===== src/rtl/rom_arb.sv =====
`default_nettype none
// rom_arb: round-robin arbiter sharing a 1-cycle-latency ROM among N requesters,
// with a single response slot that captures ROM data when the consumer stalls.
module rom_arb #(
  parameter int N = 4,
  parameter int A = 6,
  parameter int D = 32,
  localparam int IW = (N > 1) ? $clog2(N) : 1
) (
  input  logic           clk,
  input  logic           rst,
  input  logic [N-1:0]   req_valid,
  output logic [N-1:0]   req_ready,
  input  logic [N*A-1:0] req_addr,
  output logic           resp_valid,
  input  logic           resp_ready,
  output logic [IW-1:0]  resp_id,
  output logic [D-1:0]   resp_data,
  output logic           rom_en,
  output logic [A-1:0]   rom_addr,
  input  logic [D-1:0]   rom_data
);

  logic          busy;
  logic          held;
  logic [IW-1:0] id_q;
  logic [D-1:0]  hold_q;
  logic [IW-1:0] ptr;

  logic          slot_free;
  logic          issue;
  logic          found;
  logic [IW-1:0] grant;
  logic [IW:0]   idx;
  logic [IW:0]   ptr_nxt;

  assign slot_free = ~busy | resp_ready;
  assign issue     = slot_free & (|req_valid) & ~rst;

  // Search starts at ptr and wraps modulo N; one extra bit keeps the sum from overflowing.
  always_comb begin
    found = 1'b0;
    grant = '0;
    idx   = '0;
    for (int k = 0; k < N; k++) begin
      idx = {1'b0, ptr} + (IW+1)'(k);
      if (idx >= (IW+1)'(N)) idx = idx - (IW+1)'(N);
      if (!found && req_valid[idx[IW-1:0]]) begin
        found = 1'b1;
        grant = idx[IW-1:0];
      end
    end
  end

  always_comb begin
    ptr_nxt = {1'b0, grant} + (IW+1)'(1);
    if (ptr_nxt >= (IW+1)'(N)) ptr_nxt = '0;
  end

  always_comb begin
    req_ready = '0;
    rom_addr  = '0;
    for (int i = 0; i < N; i++) begin
      if (issue && grant == IW'(i)) begin
        req_ready[i] = 1'b1;
        rom_addr     = req_addr[i*A +: A];
      end
    end
  end

  assign rom_en = issue;

  always_ff @(posedge clk) begin
    if (rst) begin
      busy   <= 1'b0;
      held   <= 1'b0;
      id_q   <= '0;
      hold_q <= '0;
      ptr    <= '0;
    end else if (issue) begin
      busy <= 1'b1;
      held <= 1'b0;
      id_q <= grant;
      ptr  <= ptr_nxt[IW-1:0];
    end else if (busy && resp_ready) begin
      busy <= 1'b0;
      held <= 1'b0;
    end else if (busy && !held) begin
      // ROM data is only valid for one cycle; keep it while the consumer stalls.
      held   <= 1'b1;
      hold_q <= rom_data;
    end
  end

  assign resp_valid = busy;
  assign resp_id    = id_q;
  assign resp_data  = held ? hold_q : rom_data;

endmodule
`default_nettype wire


===== config.mk =====
export PLATFORM = asap7
export DESIGN_NAME = rom_arb
export DESIGN_NICKNAME = d
export VERILOG_FILES = /design/src/rtl/rom_arb.sv
export SDC_FILE = /design/constraint.sdc
export NUM_CORES = 1
export LEC_CHECK = 0
export ABC_CLOCK_PERIOD_IN_PS = 180
export BUFFER_PORTS_ARGS = -buffer_cell BUFx2_ASAP7_75t_R
export CAP_MARGIN = 20
export CORE_MARGIN = 1.5
export CORE_UTILIZATION = 45
export CORNER = BC
export CTS_BUF_LIST = BUFx4_ASAP7_75t_R BUFx8_ASAP7_75t_R BUFx16f_ASAP7_75t_R
export DETAILED_ROUTE_END_ITERATION = 8
export GPL_TIMING_DRIVEN = 0
export PLACE_DENSITY = 0.78
export SYNTH_ARGS = -nofsm -noshare
export SYNTH_HDL_FRONTEND = slang
export SYNTH_SLANG_ARGS = --single-unit

===== constraint.sdc =====
# times in ps, capacitances in fF
create_clock -name clk -period 180 [get_ports clk]
set_input_delay 18 -clock clk [delete_from_list [all_inputs] [get_ports clk]]
set_output_delay 18 -clock clk [all_outputs]
set_load 0.5 [all_outputs]

Yosys cells after proc, flatten, opt, wreduce, memory -nomap -nowiden
Index checks and enable logic that the tools add are counted.
{ "classes": {"order_cmp": 9, "n_addsub": 8, "n_eq_ne": 3, "bitwise_logic": 7, "n_mux": 31, "n_reduce_logical": 18} }
{ "op_table": {"columns": ["cell", "count"], "rows": [
  ["two-way mux 32 bit", 1],
  ["two-way mux 6 bit", 4],
  ["two-way mux 2 bit", 9],
  ["two-way mux 1 bit", 13],
  [">= comparator 3 bit (second input constant)", 4],
  ["less-than comparator 2 x 3 -> 1 bit (second input constant)", 4],
  ["logical AND 1 bit", 9],
  ["binary-select mux 1 bit (select 2 bit)", 4],
  ["subtractor 2 x 1 -> 2 bit (second input constant)", 4],
  ["adder 2 x 1 -> 3 bit (second input constant)", 2],
  ["adder 2 x 2 -> 3 bit (second input constant)", 2],
  ["== test 2 bit (second input constant)", 2],
  ["zero test 1 bit", 4],
  ["inverter 1 bit", 4],
  ["OR reduction 4 bit", 1],
  [">= comparator 2 x 3 -> 1 bit (second input constant)", 1],
  ["AND reduction 3 bit", 1],
  ["OR reduction 3 bit", 1],
  ["bitwise AND 1 bit", 2],
  ["== test 2 x 1 -> 1 bit (second input constant)", 1],
  ["zero test 2 bit", 1],
  ["nonzero test 2 bit", 1],
  ["OR 1 bit", 1]
]} }
{ "word_totals": {"output_inout_bits": 46, "input_bits": 63, "elab_cells": 81, "regBits": 38} }

Longest topological paths before layout
Gate-level depths: netlist (run 1).
{ "logic_depth": {"word_depth": 20, "mapped_depth": 6, "ltp_nobuf": 5} }

Least setup slack after synthesis (run 1)
OpenSTA, ideal clock, no wires.
{ "synth_timing": {"kind": "reg-to-output", "from": "register ptr[0]", "to": "output rom_addr[0]", "slack_ps": -1.6, "required_time_ps": 162.0, "stages_incl_launch_ff": 7, "path_buffers": 1, "arrival_time_ps": 163.6, "cell_sequence": "DFFHQNx1 > AO21x1 > NAND2x1 > OAI21x1 > BUFx6f > AO21x1 > OA211x2"} }
{ "synth_between": {"elab_chain_cells": 20, "elab_cells_between_ends": 48, "classes_between": "add/sub (7); order compare (4); eq/ne (3); mux (23); reduce/logical (11)"} }
{ "synth_lines": {"columns": ["item", "line", "text"], "rows": [
  ["start, declared", "28", "logic [IW-1:0] ptr;"],
  ["start signal, assigned", "84", "ptr <= ptr_nxt[IW-1:0];"],
  ["parallel branches: the longest is 13 deep, another holds adder 2 x 1 -> 3 bit", null, null],
  ["two-way mux 2 bit (*)", "48", "if (!found && req_valid[idx[IW-1:0]]) begin"],
  ["zero test 2 bit", "64", "if (issue && grant == IW'(i)) begin"],
  ["logical AND 1 bit", "64", null],
  ["two-way mux 6 bit (3 in a row)", "64", null],
  ["two-way mux 6 bit (*)", "64", null],
  ["end, declared", "20", "output logic [A-1:0] rom_addr,"]
]} }
Every way passes the cells marked *. The select of a mux whose other input is x is not followed.

Worst setup path in the final report (run 1)
{ "layout_timing": {"from": "register ptr[1]", "to": "output rom_addr[1]"} }
The elaborated chain is that of the path after synthesis.

==> results of run 1 <==
==> kinds of logic (layout without fill, tap and decap cells) <==
logic type	Yosys count	after routing
buffers and inverters	36	199
AO/OA/AOI/OAI	110	110
flip-flops	38	38
AND/OR/NAND/NOR	79	79
==> flip-flops by register name, indices dropped and copies added (netlist names) <==
| signal | cells |
|---|---|
| resp_id | 2 |
| hold_q | 32 |
| held | 1 |
| resp_valid | 1 |
| ptr | 2 |
==> stage by stage <==
stage | instances | instance area, um^2
2_1_floorplan | 263 | 33.7
3_3_place_gp | 433 | 43.4
3_5_place_dp | 433 | 43.4
4_1_cts | 487 | 49.2
5_1_grt | 488 | 51.9
6_report | 488 | 51.9
==> cell type report <==
| class | instances | area (um^2) |
|---|---|---|
| tap | 62 | 1.81 |
| timing repair buffer | 154 | 12.6 |
| multi-input combinational | 189 | 21.7 |
| sequential | 38 | 11.1 |
| buffer | 24 | 3.21 |
| inverter | 12 | 0.642 |
| clock inverter | 1 | 0.0729 |
| timing repair inverter | 1 | 0.117 |
| fill | 358 | 20.0 |
| clock buffer | 7 | 0.714 |
==> placed cells by master (no fill, tap or decap), drive strengths merged <==
cell type    n
BUF        185
NAND2       67
OA211       54
DFFHQN      38
OA21        35
INV         14
AO21        10
AO211        6
AND2         3
AND3         3
NOR2         2
OAI21        2
OR4          1
AO221        1
OR3          1
AOI221       1
NOR3         1
OR2          1
OAI22        1
==> power groups by stage <==
stage / clock, uW / sequential, uW / combinational, uW
after floorplan: 0 / 379 / 195
after global placement: 0 / 380 / 284
after detailed placement: 0 / 381 / 286
after CTS: 203 / 369 / 339
after global routing: 212 / 377 / 374
final: 202 / 376 / 359
==> routing by layer <==
layer / wire length [um] / GRT usage (%)
M3: 441 / 14.9
M4: 102 / 3.44
M5: 67 / 3.58
M6: 0 / 0
M7: 0 / 0
M2: 341 / 16.8
==> repair_timing <==
| action | 4_1_cts | 5_1_grt |
|---|---|---|
| hold buffers | 33 | 0 |
| gates cloned | 6 | 0 |
| pin swaps | 3 | 8 |
| setup endpoints to repair | 41 | 43 |
| hold endpoints to repair | 34 | 0 |
| setup buffers | 7 | 1 |
| gates resized for setup | 65 | 58 |
==> worst register-to-register path, stage by stage, from the launching register on <==
cell	delay [ps]
DFFHQNx1	47
AND2x2	21
OA21x2	18
AO221x1	24
BUFx6f	16
OR3x1	22
OA211x2	28
==> cell usage after synthesis <==
library cell,instances,share of area (%)
DFFHQNx1,38,33
NOR3x1,1,0.48
BUFx6f,3,1.3
OAI21x1,2,0.69
NAND2x1,67,17
AO211x2,6,4.2
AND3x1,3,0.78
BUFx12f,1,0.78
OR4x1,1,0.30
BUFx2,19,4.1
OA211x2,54,19
INVx2,1,0.17
NOR2x1,2,0.52
AND2x2,3,0.78
OR2x2,1,0.26
AO221x1,1,0.43
INVx1,11,1.4
AO21x1,10,2.6
OAI22x1,1,0.43
AOI221x1,1,0.61
OR3x1,1,0.26
OA21x2,35,11
BUFx3,1,0.26
==> final timing paths <==
check | to | slack (ps) | cells past startpoint
worst max-delay path | rom_addr[1] | -54 | 6
worst min-delay path | held | 3 | 3
worst max register to register | ptr[1] | 5 | 6
worst min register to register | resp_id[0] | 36 | 1
==> flow_summary.ini, run 1 <==
[outcome]
status = finished, violations left
violations = setup timing

[clocking]
cts_sinks = 38
htree_levels = 2
clock_latency_ps = 42
cts_max_path_buffers = 2
path_clk_slew_ps = 18
cts_buffers = 5
cts_tree = built
clockRootBuffer = BUFx4

[setup_path]
worstSetupStartpoint = ptr[1]
end_kind = output pin
slowest_stage = DFFHQNx1
slowest_delay_ps = 47
required_ps = 162
arrival_ps = 216
path_delay_family = compound AO/OA/AOI/OAI gates
crit_path_frequent_cell = OA211x2
path_cells = OA211x2 -> BUFx6f -> OA211x2 -> AO211x2 -> OA211x2 -> BUFx3
crit_type = reg -> out
crit_fanout = 5
cp-start-kind = flop
r2r_start = ptr[1]
path_buf_inv = 2

[pwr]
switching_share_pct = 29.1
pwr_density_cell_nw_per_um2 = 18000
leakage_uw = 0.0355
intPower_uw = 664
power.total_uw = 936
combPwrFrac_pct = 38.3
switching_power_uw = 272
pwr-share-seq_pct = 40.1
clockPowerShare_pct = 21.5
ir_drop_mv = 5.63

[yosys]
ys_seq_area_share_pct = 32.9
ys_warn_count = 1
yosysUniqueCellTypes = 23
postSynthCellCount = 263
ys_ff_latch = 38
synth_xor_xnor_area_share_pct = 0
synthAdderAreaFrac_pct = 0
synth_compound_area_share_pct = 38.2
synth_area_um2 = 33.7
avgSynthCellArea_um2 = 0.128
syn_nets = 326
synth_comb_area_leader = compound AO/OA/AOI/OAI gates
synthSimpleGateAreaFrac_pct = 20.8

[floorplanning]
start_util_pct = 46.8
core_um2 = 71.9
die_h_um = 11.6
rows = 31
die-area_um2 = 136
io_pins = 109
die_w_um = 11.6

[job]
cap_violations = 0

[sta]
tns_ps = -628
relSlewSlack_pct = 85.7
clock.fmax_ghz = 4.28
postLayoutSetupSlackWorst_ps = -53.6
worst_pin_slew_ps = 45.8
finalCritPeriodShare_pct = 130
rsz0062_at_grt = yes
hold_violations = 0
drv_slew = 0
min_period_ps = 234
fin_skew_ps = 3.01
worst_hold_slack_ps = 2.66
setup_violations = 39

[worst_hold_path]
hold_start = resp_ready
hold_path_class = in -> reg

[final_layout]
utilization_pct = 72.2
area_growth_pct = 54.2
diodes = 0
nets = 488
drive_gt1_share_pct = 74.9

[detailed_routing]
routed_wl_um = 953
drt-initial-drc-count = 48
drc = 0
num_vias = 3189
dr.pass1.iters = 4
vias_per_cell = 6.53
wl_per_cell_um = 1.95
ant_nets = 0

[grt]
grt-ovfl-total = 0
first_global_vias = 3111
grt_max_degree = 12
grt_usage_pct = 7.90
grt_pass1_wl_um = 1420

[placement]
gp_congestion = 0.556
post-place-ws_ps = -27.7
portBuffers = 108
dp_hpwl_um = 667
No activity file was read; power rests on OpenSTA's default activity.
==> run 2, diff against run 1 <==
--- a/config.mk
+++ b/config.mk
@@ -5,6 +5,7 @@
 export SDC_FILE = /design/constraint.sdc
 export NUM_CORES = 1
 export LEC_CHECK = 0
+export ABC_AREA = 1
 export ABC_CLOCK_PERIOD_IN_PS = 180
 export BUFFER_PORTS_ARGS = -buffer_cell BUFx2_ASAP7_75t_R
 export CAP_MARGIN = 20
@@ -14,7 +15,7 @@
 export CTS_BUF_LIST = BUFx4_ASAP7_75t_R BUFx8_ASAP7_75t_R BUFx16f_ASAP7_75t_R
 export DETAILED_ROUTE_END_ITERATION = 8
 export GPL_TIMING_DRIVEN = 0
-export PLACE_DENSITY = 0.78
+export PLACE_DENSITY = 0.76
 export SYNTH_ARGS = -nofsm -noshare
 export SYNTH_HDL_FRONTEND = slang
 export SYNTH_SLANG_ARGS = --single-unit
==> run 2 against run 1 <==
  * The run still ends with setup timing unresolved
  * Critical endpoint is now rom_addr[5]
  * Non-clock buffer count rose by 9
  * Sequential cell count did not move
  * Largest cell class unchanged
  * Synthesized cell count rose by 26%
  * Clock skew fell by 1.1 ps
  * Highest routed layer unchanged
  * Total power up 86%
  * Core utilization fell by 1.5 points
==> flow_summary.ini, run 2 <==
[outcome]
status = finished, violations left
violations = setup timing

[detailed_routing]
m3_length_um = 455
vias_per_cell = 6.01
routed_wl_um = 1010
top_layer = M5
wl_per_cell_um = 1.77
ant_nets = 0
route.m4.wl_um = 120
num_vias = 3423
wl_m2_um = 389
drt-initial-drc-count = 91
dr.pass1.iters = 4
drc = 0

[setup_path]
end_kind = output pin
crit_fanout = 8
path_buf_inv = 3
crit_cells = 12
path_delay_family = simple AND/OR/NAND/NOR gates
crit_type = reg -> out
required_ps = 162
path_cells = BUFx6f -> XNOR2x2 -> NOR2x2 -> OAI21x1 -> NAND2x1 -> OAI21x1 -> BUFx6f -> NAND2x2 -> NOR3x1 -> NOR2x1 -> NAND2x1 -> BUFx3
slowest_delay_ps = 55
cp-start-kind = flop
reg2reg_depth = 11
slowest_stage = DFFHQNx2
arrival_ps = 284

[final_layout]
final_cell_mix = 111 x BUFx2, 53 x BUFx3, 53 x NAND2x1
largest_register_ffs = 32
largest_register = hold_q
nets = 566
area_growth_pct = 50.9
final_area_um2 = 58.2
diodes = 0
final_common_cell = BUFx2
drive_gt1_share_pct = 55.2

[pwr]
pwr_density_cell_nw_per_um2 = 29900
ir_drop_mv = 9.33
power.total_uw = 1740
leakage_uw = 0.0376

[clocking]
cts_buffers = 5
path_clk_slew_ps = 18
htree_levels = 2
cts_tree = built
cts_max_path_buffers = 2
clockRootBuffer = BUFx4
cts_sinks = 38
clock_latency_ps = 41

[worst_hold_path]
hold_depth = 3
hold_path_class = in -> reg

[grt]
grt_usage_pct = 7.72
grt_max_degree = 13
grt_pass1_wl_um = 1550
grt-ovfl-total = 0
first_global_vias = 3393

[yosys]
synth_area_um2 = 38.6
ys_ff_latch = 38
ys_seq_area_share_pct = 28.7
synth.area.top_cells = DFFHQNx1 29%, NOR2x1 13%, NAND2x1 12%
synth_top_cell_by_area = DFFHQNx1
synth_top_area_share_pct = 28.7
syn_nets = 394
yosysUniqueCellTypes = 24
yosysMostFrequentCell = NOR2x1
postSynthCellCount = 331
ys_warn_count = 1
synth_top_flop_cell = DFFHQNx1
avgSynthCellArea_um2 = 0.117
synthTopCellsByCount = 58 x NOR2x1, 55 x NAND2x1, 38 x DFFHQNx1
async_flop_share_pct = 0

[floorplanning]
die_w_um = 12.3
io_pins = 109
core_um2 = 82.3
rows = 33
die-area_um2 = 150
die_h_um = 12.3
start_util_pct = 46.9

[job]
cap_violations = 0

[placement]
placed_area_um2 = 48.5
portBuffers = 108
post-place-ws_ps = -87.2
dp_hpwl_um = 717
gp_congestion = 0.540

[sta]
rsz0062_at_grt = yes
tns_ps = -1487
fin_skew_ps = 1.89
worst_pin_slew_ps = 41.5
clock.fmax_ghz = 3.32
drv_slew = 0
setup_violations = 42
postLayoutSetupSlackWorst_ps = -122
worst_hold_slack_ps = 7.79
hold_violations = 0
finalCritPeriodShare_pct = 168
min_period_ps = 302
relSlewSlack_pct = 87.0
## run 2: cell types whose count changed after synthesis, sizes merged, moves of 9 or more
| cell | change |
|---|---|
| INV | +25 |
| NOR3 | +19 |
| NOR2 | +56 |
| OAI21 | +9 |
| OA211 | -22 |
| OA21 | -31 |
| AO21 | +22 |
| NAND2 | -11 |
| AOI21 | +11 |
## run 2: power breakdown
part	switching [uW]	internal (uW)	total (uW)
Sequential	34.5	366	401
Clock	109	73.2	182
Combinational	614	545	1160
Total	757	984	1740
## run 2: layout make-up
class	count	area, um^2
Inverter	37	1.76
Fill cell	402	24.1
Buffer	22	3.00
Clock buffer	5	0.510
Sequential cell	38	11.1
Multi-Input combinational cell	234	25.8
Clock inverter	3	0.190
Tap cell	66	1.92
Timing Repair Buffer	165	13.9
## run 2: worst min-delay path: cells and delay by family
family / cells / cell delay [ps]
buf+inv: 2 / 23
compound gates: 1 / 21
## run 2: cell families after synthesis
family                 after synthesis  synth area share, %
AO/OA/AOI/OAI                       90                 24.6
XOR/XNOR                             2                0.831
buffers and inverters               59                 9.14
flip-flops                          38                 28.7
AND/OR/NAND/NOR                    142                 36.7
## run 2: per-layer routing
metal,track usage (%),vias to the layer above
M5,2.77,0
M6,0,0
M1,-,1424
M4,4.07,42
M3,14.3,195
M2,16.7,1762
M7,0,-
## run 2: path summary, 6_finish.rpt
| path | start | endpoint | slack [ps] |
|---|---|---|---|
| max reg2reg | ptr[0] | ptr[1] | -65 |
| min | rom_data[5] | hold_q[5] | 8 |
| min reg2reg | hold_q[13] | hold_q[13] | 47 |
| max | ptr[0] | rom_addr[5] | -122 |
## run 2: repair_timing
action,4_1_cts,5_1_grt
gates cloned,2,4
resized for setup,42,84
setup buffers,13,4
hold endpoints to repair,34,0
setup endpoints to repair,47,70
pin swaps,10,6
hold buffers,34,0
## run 2: stage by stage
stage / util (%) / instances
2_1_floorplan: - / 331
3_3_place_gp: 58.9 / 505
3_5_place_dp: 58.9 / 505
4_1_cts: 66.1 / 562
5_1_grt: 70.8 / 570
6_report: 70.8 / 570
